--- src/rtl/fetch_unit.sv ---
// Instruction fetch unit: issues one bus request at a time, holds the fetched word for decode,
// and steers to redirect targets, discarding any response that belongs to a stale address.
module fetch_unit #(
    parameter logic [63:0] RESET_PC = 64'h0000_0000_8000_0000
) (
    input  logic        i_clk,
    input  logic        i_reset,
    input  logic        i_redirect_valid,
    input  logic [63:0] i_redirect_pc,
    output logic        o_ireq_valid,
    output logic [63:0] o_ireq_addr,
    input  logic        i_iresp_addr_ok,
    input  logic        i_iresp_data_ok,
    input  logic [31:0] i_iresp_data,
    output logic        o_if_valid,
    output logic [63:0] o_if_pc,
    output logic [31:0] o_if_instr,
    input  logic        i_id_ready
);

    typedef enum logic [1:0] {
        StReq,
        StWait,
        StHold
    } state_e;

    state_e      r_state;
    state_e      w_state_next;
    logic [63:0] r_pc;
    logic [63:0] w_pc_next;
    logic [63:0] r_req_addr;
    logic [63:0] w_req_addr_next;
    logic        r_drop;
    logic        w_drop_next;
    logic        r_if_valid;
    logic        w_if_valid_next;
    logic [63:0] r_if_pc;
    logic [63:0] w_if_pc_next;
    logic [31:0] r_if_instr;
    logic [31:0] w_if_instr_next;
    logic [63:0] w_pc_plus4;

    // Modulo 2^64 by construction: the carry out of bit 63 is simply lost.
    assign w_pc_plus4 = r_pc + 64'd4;

    always_ff @(posedge i_clk) begin
        if (i_reset) begin
            r_state    <= StReq;
            r_pc       <= RESET_PC;
            r_req_addr <= RESET_PC;
            r_drop     <= 1'b0;
            r_if_valid <= 1'b0;
            r_if_pc    <= 64'd0;
            r_if_instr <= 32'd0;
        end else begin
            r_state    <= w_state_next;
            r_pc       <= w_pc_next;
            r_req_addr <= w_req_addr_next;
            r_drop     <= w_drop_next;
            r_if_valid <= w_if_valid_next;
            r_if_pc    <= w_if_pc_next;
            r_if_instr <= w_if_instr_next;
        end
    end

    always_comb begin
        w_state_next    = r_state;
        w_pc_next       = r_pc;
        w_req_addr_next = r_req_addr;
        w_drop_next     = r_drop;
        w_if_valid_next = r_if_valid;
        w_if_pc_next    = r_if_pc;
        w_if_instr_next = r_if_instr;

        unique case (r_state)
            StReq: begin
                // The request address stays put on redirect; its response is dropped later.
                if (i_redirect_valid) begin
                    w_pc_next   = i_redirect_pc;
                    w_drop_next = 1'b1;
                end
                if (i_iresp_addr_ok) begin
                    w_state_next = StWait;
                end
            end
            StWait: begin
                if (i_iresp_data_ok) begin
                    if (r_drop || i_redirect_valid) begin
                        w_drop_next  = 1'b0;
                        w_state_next = StReq;
                        if (i_redirect_valid) begin
                            w_pc_next       = i_redirect_pc;
                            w_req_addr_next = i_redirect_pc;
                        end else begin
                            w_req_addr_next = r_pc;
                        end
                    end else begin
                        w_if_valid_next = 1'b1;
                        w_if_pc_next    = r_pc;
                        w_if_instr_next = i_iresp_data;
                        w_state_next    = StHold;
                    end
                end else if (i_redirect_valid) begin
                    w_pc_next   = i_redirect_pc;
                    w_drop_next = 1'b1;
                end
            end
            StHold: begin
                // Redirect beats a same-cycle decode accept: the held word is squashed.
                if (i_redirect_valid) begin
                    w_if_valid_next = 1'b0;
                    w_pc_next       = i_redirect_pc;
                    w_req_addr_next = i_redirect_pc;
                    w_state_next    = StReq;
                end else if (i_id_ready) begin
                    w_if_valid_next = 1'b0;
                    w_pc_next       = w_pc_plus4;
                    w_req_addr_next = w_pc_plus4;
                    w_state_next    = StReq;
                end
            end
            default: begin
                w_state_next = StReq;
            end
        endcase
    end

    assign o_ireq_valid = (r_state == StReq);
    assign o_ireq_addr  = r_req_addr;
    assign o_if_valid   = r_if_valid;
    assign o_if_pc      = r_if_pc;
    assign o_if_instr   = r_if_instr;

endmodule

--- config.mk ---
export PLATFORM = ihp-sg13g2
export DESIGN_NAME = fetch_unit
export DESIGN_NICKNAME = d
export VERILOG_FILES = /design/src/rtl/fetch_unit.sv
export SDC_FILE = /design/constraint.sdc
export NUM_CORES = 1
export LEC_CHECK = 0
export BUFFER_PORTS_ARGS = -buffer_cell sg13g2_buf_2
export CAP_MARGIN = 40
export CORE_MARGIN = 20
export CORE_UTILIZATION = 49
export CTS_CLUSTER_SIZE = 6
export DETAILED_ROUTE_END_ITERATION = 8
export PLACE_DENSITY = 0.78
export SLEW_MARGIN = 25
export SYNTH_ARGS = -nofsm -noshare
export SYNTH_HDL_FRONTEND = slang
export SYNTH_SLANG_ARGS = --single-unit
--- constraint.sdc ---
create_clock -name i_clk -period 1.7 [get_ports i_clk]
set_input_delay 0.34 -clock i_clk [delete_from_list [all_inputs] [get_ports i_clk]]
set_output_delay 0.34 -clock i_clk [all_outputs]
set_load 0.03 [all_outputs]
* After elaboration in Yosys (flattened, before gate mapping) *
Cells that the tools add are included.

word-level totals
  register bits = 228
  bits in latches = 0
  bits in writable memories = 0
  bits in read-only memories = 0
  bits of input ports = 102
  output and inout bits = 162
  memories = 0

operators by class
  add/sub/neg operators = 1
  multipliers = 0
  div/mod/pow operators = 0
  $lt $le $gt $ge = 0
  eq/ne operators = 8
  shifts and indexed selects = 0
  mux-type cells = 23
  bitwise operators = 1
  reductions and logical operators = 11

operators with widths
  cell                                                  count
  two-way mux 64 bit                                    6
  one-hot mux 64 bit (3 select lines)                   1
  one-hot mux 64 bit (2 select lines)                   1
  adder 64 x 3 -> 64 bit (second input constant)        1
  two-way mux 2 bit                                     5
  AND reduction 3 bit                                   3
  AND reduction 4 bit                                   2
  two-way mux 1 bit                                     7
  != test 2 bit (second input constant)                 3
  != test 3 bit (second input constant)                 2
  one-hot mux 2 bit (3 select lines)                    1
  one-hot mux 1 bit (2 select lines)                    2
  nonzero test 2 bit                                    2
  nonzero test 3 bit                                    1
  equality test 2 x 1 -> 1 bit (second input constant)  1
  equality test 2 bit (second input constant)           1
  zero test 2 bit                                       1
  != test 2 x 1 -> 1 bit (second input constant)        1
  AND reduction 2 bit                                   1
  logical OR 1 bit                                      1
  NOT 1 bit                                             1

* Depth between registers and ports, before layout *
Gate-level depths: netlist of run 1.

  depth after elaboration = 4
  mapped depth = 11

* Least setup slack after synthesis of run 1 *
Ideal clock, no wire load.

  path type = flip-flop to flip-flop
  start point = reg r_pc[17]
  end point = reg r_pc[34]
  setup time = 121 ps
  arrival time = 1412 ps
  required time = 1579 ps
  setup slack = 167 ps
  stages on the path, launching flop included = 10
  period minus slack after synthesis = 1533 ps
  cells stage by stage = dfrbpq_1 > buf_8 > nand4_1 > buf_4 > or4_1 > buf_4 > nor4_2 > nand3_1 > and3_1 > or3_1

on the way
  longest elaborated chain between the ends = 4

RTL lines
  what                                 RTL line  RTL
  start, declared                      29        logic [63:0] r_pc;
  start signal, assigned               57        r_pc <= w_pc_next;
  adder 64 x 3 -> 64 bit               44        assign w_pc_plus4 = r_pc + 64'd4;
  two-way mux 64 bit                   115       end else if (i_id_ready) begin
  two-way mux 64 bit                   110       if (i_redirect_valid) begin
  one-hot mux 64 bit (3 select lines)  75        unique case (r_state)

Every way passes these cells. The select of a mux whose other input is x is not followed.
A chain may end at the register's enable or synchronous reset.

* Final worst setup path of run 1 *
  start point = reg r_pc[17]
  end point = reg r_pc[42]

The elaborated chain is that of the path after synthesis.

==> results of run 1 <==
-- Yosys cell counts, types with 2 or more instances --
cell	n	area, sq um
sg13g2_dfrbpq_1	228	11200
sg13g2_nor3_1	41	372
sg13g2_and3_1	29	368
sg13g2_or4_1	5	72.6
sg13g2_mux2_1	21	381
sg13g2_and2_1	24	218
sg13g2_or2_1	7	63.5
sg13g2_and4_1	16	232
sg13g2_nor3_2	2	32.7
sg13g2_a221oi_1	16	232
sg13g2_nor4_2	3	65.3
sg13g2_nor2_1	66	479
sg13g2_a22oi_1	28	304
sg13g2_o21ai_1	103	934
sg13g2_buf_1	141	1020
sg13g2_buf_4	7	102
sg13g2_buf_8	4	94.3
sg13g2_a21o_1	33	419
sg13g2_nand2b_1	21	191
sg13g2_nand3b_1	7	88.9
sg13g2_nand3_1	83	753
sg13g2_nand4_1	31	337
sg13g2_nand2_1	313	2270
sg13g2_inv_1	20	109
sg13g2_nor2b_1	19	172
sg13g2_buf_2	37	336
sg13g2_or3_1	10	127
sg13g2_nor4_1	35	381
sg13g2_xor2_1	17	247
sg13g2_xnor2_1	23	334
sg13g2_a21oi_1	172	1560
-- state kept, by name, indices dropped and copies added (netlist names) --
name / count
r_pc: 64
r_state: 2
r_drop: 1
o_ireq_addr: 64
o_if_pc: 64
o_if_valid: 1
o_if_instr: 32
-- worst paths after layout --
check	startpoint	endpoint
max	r_pc[17]$_SDFFE_PP0P_	r_pc[42]$_SDFFE_PP0P_
min	i_iresp_data[16]	o_if_instr[16]$_SDFFE_PP0P_
max reg2reg	r_pc[17]$_SDFFE_PP0P_	r_pc[42]$_SDFFE_PP0P_
min reg2reg	o_ireq_addr[22]$_SDFFE_PP0P_	o_ireq_addr[22]$_SDFFE_PP0P_
-- worst max-delay path: cells and delay by family, from the launching register on --
| family | cells | cell delay, ps |
|---|---|---|
| buffers and inverters | 1 | 100 |
| AND/OR/NAND/NOR | 6 | 1210 |
| flip-flops | 1 | 190 |
-- metal layers --
layer	up-vias	track usage, %	wire [microns]
Metal4	6	0.664	4420
Metal2	6156	30.6	31800
Metal1	6631	-	-
Metal5	-	0	14
Metal3	634	19.2	28100
-- kinds of logic (layout without fill, tap and decap cells) --
family,after synthesis,after routing
xor+xnor,40,40
flops,228,228
simple gates,713,713
other cells,1,228
buf+inv,209,630
mux,21,21
compound gates,352,352
-- cell type report --
cell class,count,area (sq um)
inverter,20,109
clock buffer,49,2030
sequential,228,11200
tie,228,1650
multi-input combinational,1126,10700
fill,2431,16500
timing repair buffer,561,4890
-- power groups by stage --
stage	sequential, mW	clock (mW)	combinational, mW
after floorplan	7.67	0	0.586
after global placement	7.64	0	1.02
after detailed placement	7.64	0	1.04
after CTS	7.59	5.61	1.04
after global routing	7.61	5.82	1.17
final	7.59	5.59	1.06
-- repair_timing --
action / in CTS / in global routing
gates resized for setup: 0 / 21
setup buffers: 4 / 22
endpoints found under the setup margin: 6 / 55
hold buffers: 0 / 0
pin swaps: 1 / 14
-- through the flow --
step           setup slack [ps]  hold slack [ps]
6_report                   61.3              211
5_1_grt                   -26.9              170
4_1_cts                    37.6              177
3_5_place_dp               -113              283
3_3_place_gp              -96.8              277
2_1_floorplan               167              273
==> impl_metrics.xml, run 1 <==
<?xml version="1.0" encoding="UTF-8"?>
<metrics>
  <group name="cts">
    <metric name="max-clock-path-buffers" unit="">3</metric>
    <metric name="clk-insertion-delay-late" unit="ps">310</metric>
    <metric name="cts_sinks" unit="">228</metric>
    <metric name="cts.htree.levels" unit="">3</metric>
    <metric name="clock_input_transition_at_the_sequential_cells_of_the_worst_setup_and_hold_paths" unit="ps">20</metric>
    <metric name="clock_buffers_created_by_tritoncts" unit="">47</metric>
    <metric name="tritoncts" unit="">built</metric>
    <metric name="cts-root-buf" unit="">sg13g2_buf_8</metric>
  </group>
  <group name="final_layout">
    <metric name="post-route-cell-area" unit="sq um">30600</metric>
    <metric name="diodes_inserted" unit="">0</metric>
    <metric name="finish.utilization" unit="%">65.0</metric>
    <metric name="post_route_cells_drive_above_1_share" unit="%">17.5</metric>
    <metric name="layout.cells.non_filler" unit="">2212</metric>
    <metric name="areaGrowthSynthToFinish" unit="%">30.1</metric>
    <metric name="most-common-layout-cells" unit="">sg13g2_nand2_1, sg13g2_buf_2, sg13g2_buf_1, sg13g2_tiehi, sg13g2_dfrbpq_1</metric>
    <metric name="layout.cells.most_common" unit="">sg13g2_nand2_1</metric>
    <metric name="finalNetCount" unit="">2314</metric>
  </group>
  <group name="sta">
    <metric name="setup-tns-final" unit="ps">0</metric>
    <metric name="worstMarginPinSlew" unit="ps">389</metric>
    <metric name="layout_min_cycle_time" unit="ps">1640</metric>
    <metric name="hold_viol" unit="">0</metric>
    <metric name="fanout_violations" unit="">0</metric>
    <metric name="max_freq" unit="MHz">610</metric>
    <metric name="max_slew_margin" unit="%">84.5</metric>
    <metric name="setup_viol" unit="">0</metric>
    <metric name="crit_share_post_route" unit="%">96.4</metric>
    <metric name="worst_clock_skew" unit="ps">13.2</metric>
    <metric name="report.final.slew_viol_count" unit="">0</metric>
    <metric name="grt_setup_unrepaired" unit="">yes</metric>
  </group>
  <group name="floorplan">
    <metric name="die-width" unit="microns">259</metric>
    <metric name="die_h" unit="microns">259</metric>
    <metric name="core_area" unit="sq um">47100</metric>
    <metric name="design.die.area" unit="sq um">67100</metric>
    <metric name="pin_count" unit="">264</metric>
    <metric name="taps" unit="">0</metric>
    <metric name="floorplan.initialDensity" unit="%">49.9</metric>
    <metric name="placement_rows" unit="">57</metric>
  </group>
  <group name="worst_setup_path">
    <metric name="crit_path_cell_trace" unit="">nand4_1, or4_1, buf_1, nor3_1, nand4_1, and3_1, or3_1</metric>
    <metric name="crit_path_max_fanout" unit="">7</metric>
    <metric name="reg2reg_depth" unit="">7</metric>
    <metric name="worstSetupStartpointType" unit="">flip-flop</metric>
    <metric name="timing.critical_path.mode_cell" unit="">sg13g2_nand4_1</metric>
    <metric name="reg2reg_slack" unit="ps">60</metric>
    <metric name="critical_path.max_stage_delay" unit="ps">350</metric>
    <metric name="critPathSlowestCell" unit="">sg13g2_or4_1</metric>
    <metric name="worst_ep_required_time" unit="ps">1880</metric>
    <metric name="critPathKind" unit="">reg -&gt; reg</metric>
    <metric name="cp-end-kind" unit="">flip-flop</metric>
    <metric name="worstPathArrival" unit="ps">1820</metric>
  </group>
  <group name="routing">
    <metric name="postRouteWirelength" unit="microns">64400</metric>
    <metric name="drc_errors" unit="">0</metric>
    <metric name="drt_pre_antenna_iters" unit="">5</metric>
    <metric name="drt_first_iter_violations" unit="">1016</metric>
    <metric name="vias_per_cell" unit="">6.07</metric>
    <metric name="wire_per_inst" unit="microns">29.1</metric>
    <metric name="final_antenna_net_count" unit="">0</metric>
    <metric name="dr_total_vias" unit="">13400</metric>
  </group>
  <group name="synth">
    <metric name="post_synth_instance_area" unit="sq um">23500</metric>
    <metric name="synth_comb_area_leader" unit="">simple AND/OR/NAND/NOR gates</metric>
    <metric name="synthXorXnorAreaFrac" unit="%">2.47</metric>
    <metric name="synth-main-ff-cell" unit="">sg13g2_dfrbpq_1</metric>
    <metric name="yosys.area_share.simple" unit="%">26.5</metric>
    <metric name="synth.area.mux_share" unit="%">1.62</metric>
    <metric name="yosysWarningCount" unit="">1</metric>
    <metric name="synth.yosys.seq_area_share" unit="%">47.6</metric>
    <metric name="yosysUniqueCellTypes" unit="">33</metric>
    <metric name="synth_compound_area_share" unit="%">14.7</metric>
    <metric name="synth.avg_cell_area" unit="sq um">15.0</metric>
    <metric name="synth-seq-cells" unit="">228</metric>
    <metric name="netlist_instances" unit="">1564</metric>
  </group>
  <group name="power">
    <metric name="switching_share" unit="%">18.1</metric>
    <metric name="net-switching-power" unit="mW">2.58</metric>
    <metric name="power_density" unit="nW/um^2">466</metric>
    <metric name="seqPwrFrac" unit="%">53.3</metric>
    <metric name="clockPowerShare" unit="%">39.2</metric>
    <metric name="overall_power_of_the_completed_layout" unit="mW">14.3</metric>
    <metric name="power.share.combinational" unit="%">7.5</metric>
    <metric name="internal_power" unit="mW">11.7</metric>
    <metric name="vdd.ir_drop.worst" unit="V">0.00807</metric>
    <metric name="power.static_leakage" unit="nW">1200</metric>
  </group>
  <group name="global_route">
    <metric name="grt_pass1_wl" unit="microns">94800</metric>
    <metric name="grt_antenna_before_repair" unit="">0</metric>
    <metric name="grtUsageTotal" unit="%">12.3</metric>
    <metric name="grt_start_max_net_pins" unit="">9</metric>
    <metric name="first_global_vias" unit="">13200</metric>
    <metric name="grt-ovfl-total" unit="">0</metric>
  </group>
  <group name="place">
    <metric name="dpl-instance-area" unit="sq um">28200</metric>
    <metric name="io_buffers" unit="">263</metric>
    <metric name="hpwlAfterDp" unit="microns">51600</metric>
    <metric name="place.gp.congestion" unit="">0.547</metric>
    <metric name="place_inst" unit="">2138</metric>
  </group>
  <group name="flow_run">
    <metric name="maxCapViolations" unit="">0</metric>
  </group>
  <group name="min_path">
    <metric name="min_path_cells" unit="">3</metric>
    <metric name="min_path_type" unit="">in -&gt; reg</metric>
  </group>
  <group name="run_status">
    <metric name="outcome" unit="">finished clean</metric>
  </group>
</metrics>
(Power assumes the default switching activity.)
==> run 2: changes to the inputs <==
--- a/config.mk
+++ b/config.mk
@@ -12,6 +12,7 @@
 export CTS_CLUSTER_SIZE = 6
 export DETAILED_ROUTE_END_ITERATION = 8
 export PLACE_DENSITY = 0.78
+export RECOVER_POWER = 25
 export SLEW_MARGIN = 25
 export SYNTH_ARGS = -nofsm -noshare
 export SYNTH_HDL_FRONTEND = slang
==> run 2 against run 1 <==
Net effect:
- wire length shrank 0.20%
- first-iteration DRC count up 17%
- clock-buffer cell count unchanged
- largest cell class unchanged
- power about the same
- highest routed layer unchanged
- core utilization shrank 0.37 points
- die area unchanged
- non-clock buffer count did not move
- fmax up 0.77%
==> impl_metrics.xml, run 2 (synthesized netlist as in run 1, its figures left out) <==
<?xml version="1.0" encoding="UTF-8"?>
<metrics>
  <group name="sta">
    <metric name="crit_share_post_route" unit="%">95.7</metric>
    <metric name="worstMarginPinSlew" unit="ps">383</metric>
    <metric name="setup_viol" unit="">0</metric>
    <metric name="setup-tns-final" unit="ps">0</metric>
    <metric name="max_freq" unit="MHz">615</metric>
    <metric name="timing.hold.ws" unit="ps">207</metric>
    <metric name="max_slew_margin" unit="%">84.7</metric>
    <metric name="hold_viol" unit="">0</metric>
    <metric name="report.final.slew_viol_count" unit="">0</metric>
    <metric name="layout_min_cycle_time" unit="ps">1630</metric>
    <metric name="fanout_violations" unit="">0</metric>
    <metric name="worst_clock_skew" unit="ps">11.8</metric>
    <metric name="grt_setup_unrepaired" unit="">yes</metric>
    <metric name="worst_slack" unit="ps">73.8</metric>
  </group>
  <group name="worst_setup_path">
    <metric name="worst_ep_required_time" unit="ps">1880</metric>
    <metric name="timing.critical_path.mode_cell" unit="">sg13g2_nand4_1</metric>
    <metric name="cp-end-kind" unit="">flip-flop</metric>
    <metric name="critical_path.max_stage_delay" unit="ps">340</metric>
    <metric name="worstSetupStartpointType" unit="">flip-flop</metric>
    <metric name="critPathKind" unit="">reg -&gt; reg</metric>
    <metric name="crit_path_max_fanout" unit="">7</metric>
    <metric name="count_of_buffering_cells_on_the_critical_path_with_inverters_included" unit="">1</metric>
    <metric name="crit_path_cell_trace" unit="">nand4_1, or4_1, buf_1, nor3_1, nand4_1, and3_1, or3_1</metric>
    <metric name="crit_family" unit="">simple AND/OR/NAND/NOR gates</metric>
    <metric name="critPathSlowestCell" unit="">sg13g2_or4_1</metric>
    <metric name="worstPathArrival" unit="ps">1810</metric>
  </group>
  <group name="cts">
    <metric name="cts_hold_repair.buffers" unit="">0</metric>
    <metric name="cts_sinks" unit="">228</metric>
    <metric name="cts.htree.levels" unit="">3</metric>
    <metric name="tritoncts" unit="">built</metric>
    <metric name="cts-root-buf" unit="">sg13g2_buf_8</metric>
    <metric name="clk-insertion-delay-late" unit="ps">310</metric>
    <metric name="clock_input_transition_at_the_sequential_cells_of_the_worst_setup_and_hold_paths" unit="ps">20</metric>
    <metric name="max-clock-path-buffers" unit="">3</metric>
    <metric name="clock_buffers_created_by_tritoncts" unit="">47</metric>
  </group>
  <group name="global_route">
    <metric name="grt_antenna_before_repair" unit="">0</metric>
    <metric name="grt-ovfl-total" unit="">0</metric>
    <metric name="grt_start_max_net_pins" unit="">9</metric>
    <metric name="first_global_vias" unit="">13200</metric>
    <metric name="grt_pass1_wl" unit="microns">94800</metric>
    <metric name="grtUsageTotal" unit="%">12.3</metric>
  </group>
  <group name="final_layout">
    <metric name="finalNetCount" unit="">2314</metric>
    <metric name="most-common-layout-cells" unit="">sg13g2_buf_1, sg13g2_nand2_1, sg13g2_tiehi, sg13g2_dfrbpq_1, sg13g2_buf_2</metric>
    <metric name="layout.filler_cells" unit="">2480</metric>
    <metric name="areaGrowthSynthToFinish" unit="%">29.4</metric>
    <metric name="post_route_cells_drive_above_1_share" unit="%">13.2</metric>
    <metric name="multi_input_area" unit="sq um">10700</metric>
    <metric name="regArea" unit="sq um">11200</metric>
    <metric name="layout.cells.most_common" unit="">sg13g2_buf_1</metric>
    <metric name="finish.utilization" unit="%">64.6</metric>
    <metric name="diodes_inserted" unit="">0</metric>
    <metric name="layout.cells.non_filler" unit="">2212</metric>
  </group>
  <group name="floorplan">
    <metric name="core_area" unit="sq um">47100</metric>
    <metric name="taps" unit="">0</metric>
    <metric name="design.die.area" unit="sq um">67100</metric>
    <metric name="pin_count" unit="">264</metric>
    <metric name="die-width" unit="microns">259</metric>
    <metric name="placement_rows" unit="">57</metric>
    <metric name="floorplan.initialDensity" unit="%">49.9</metric>
    <metric name="die_h" unit="microns">259</metric>
  </group>
  <group name="place">
    <metric name="hpwlAfterDp" unit="microns">51600</metric>
    <metric name="io_buffers" unit="">263</metric>
    <metric name="dpl_worst_slack" unit="ps">-113</metric>
    <metric name="place_inst" unit="">2138</metric>
    <metric name="place.gp.congestion" unit="">0.547</metric>
  </group>
  <group name="routing">
    <metric name="drt_first_iter_violations" unit="">1192</metric>
    <metric name="drt_pre_antenna_iters" unit="">5</metric>
    <metric name="wire_per_inst" unit="microns">29.0</metric>
    <metric name="final_antenna_net_count" unit="">0</metric>
    <metric name="postRouteWirelength" unit="microns">64200</metric>
    <metric name="vias_per_cell" unit="">6.08</metric>
    <metric name="drc_errors" unit="">0</metric>
    <metric name="dr_total_vias" unit="">13500</metric>
  </group>
  <group name="run_status">
    <metric name="outcome" unit="">finished clean</metric>
  </group>
  <group name="flow_run">
    <metric name="maxCapViolations" unit="">0</metric>
  </group>
  <group name="min_path">
    <metric name="min_path_type" unit="">in -&gt; reg</metric>
  </group>
  <group name="power">
    <metric name="power.static_leakage" unit="nW">1200</metric>
    <metric name="vdd.ir_drop.worst" unit="V">0.00808</metric>
    <metric name="power_density" unit="nW/um^2">469</metric>
  </group>
</metrics>
run 2: changes by cell type in the layout (fill, tap and decap cells not counted):
cell / change
sg13g2_buf_1: +95
sg13g2_buf_2: -95
run 2: final timing paths:
path / start / to / slack, ps / cells after the start
worst max-delay path: r_pc[17]$_SDFFE_PP0P_ / r_pc[42]$_SDFFE_PP0P_ / 70 / 7
worst min-delay path: i_iresp_data[25] / o_if_instr[25]$_SDFFE_PP0P_ / 210 / 3
worst max register to register: r_pc[17]$_SDFFE_PP0P_ / r_pc[42]$_SDFFE_PP0P_ / 70 / 7
worst min register to register: o_ireq_addr[22]$_SDFFE_PP0P_ / o_ireq_addr[22]$_SDFFE_PP0P_ / 290 / 2
run 2: worst register-to-register path, stage by stage (launching register included):
cell and delay, ps:
sg13g2_dfrbpq_2 190, sg13g2_nand4_1 200, sg13g2_or4_1 340, sg13g2_buf_1 100, sg13g2_nor3_1 150, sg13g2_nand4_1 220, sg13g2_and3_1 150, sg13g2_or3_1 150
run 2: repair_timing:
action	in CTS	in global routing
setup endpoints to repair	6	55
resized for setup	0	21
cloned	0	0
setup buffers	4	22
pin swaps	1	14
run 2: final cells by class:
cell class	instances	area share [%]
multi-input cells	1126	35.3
repair buffers	561	15.5
inverters	20	0.358
tie cells	228	5.44
clock buffers	49	6.67
flip-flops and latches	228	36.8
run 2: metrics by stage:
stage          cell area (sq um)  power (mW)
2_1_floorplan              25100        8.26
6_report                   30400        14.2
5_1_grt                    30400        14.6
3_5_place_dp               28200        8.68
4_1_cts                    30300        14.2
3_3_place_gp               28200        8.65
run 2: per-layer routing:
layer   GRT usage (%)  part of all wire (%)  wire length [microns]
Metal5              0                 0.040                     26
Metal3           19.2                    44                  28100
Metal4          0.664                   6.9                   4400
Metal2           30.6                    49                  31700
run 2: power breakdown:
part           internal (mW)  total, mW  switching [mW]
Clock                   3.79       5.60            1.81
Sequential              7.50       7.59          0.0930
Combinational          0.374       1.06           0.682
Total                   11.7       14.2            2.58
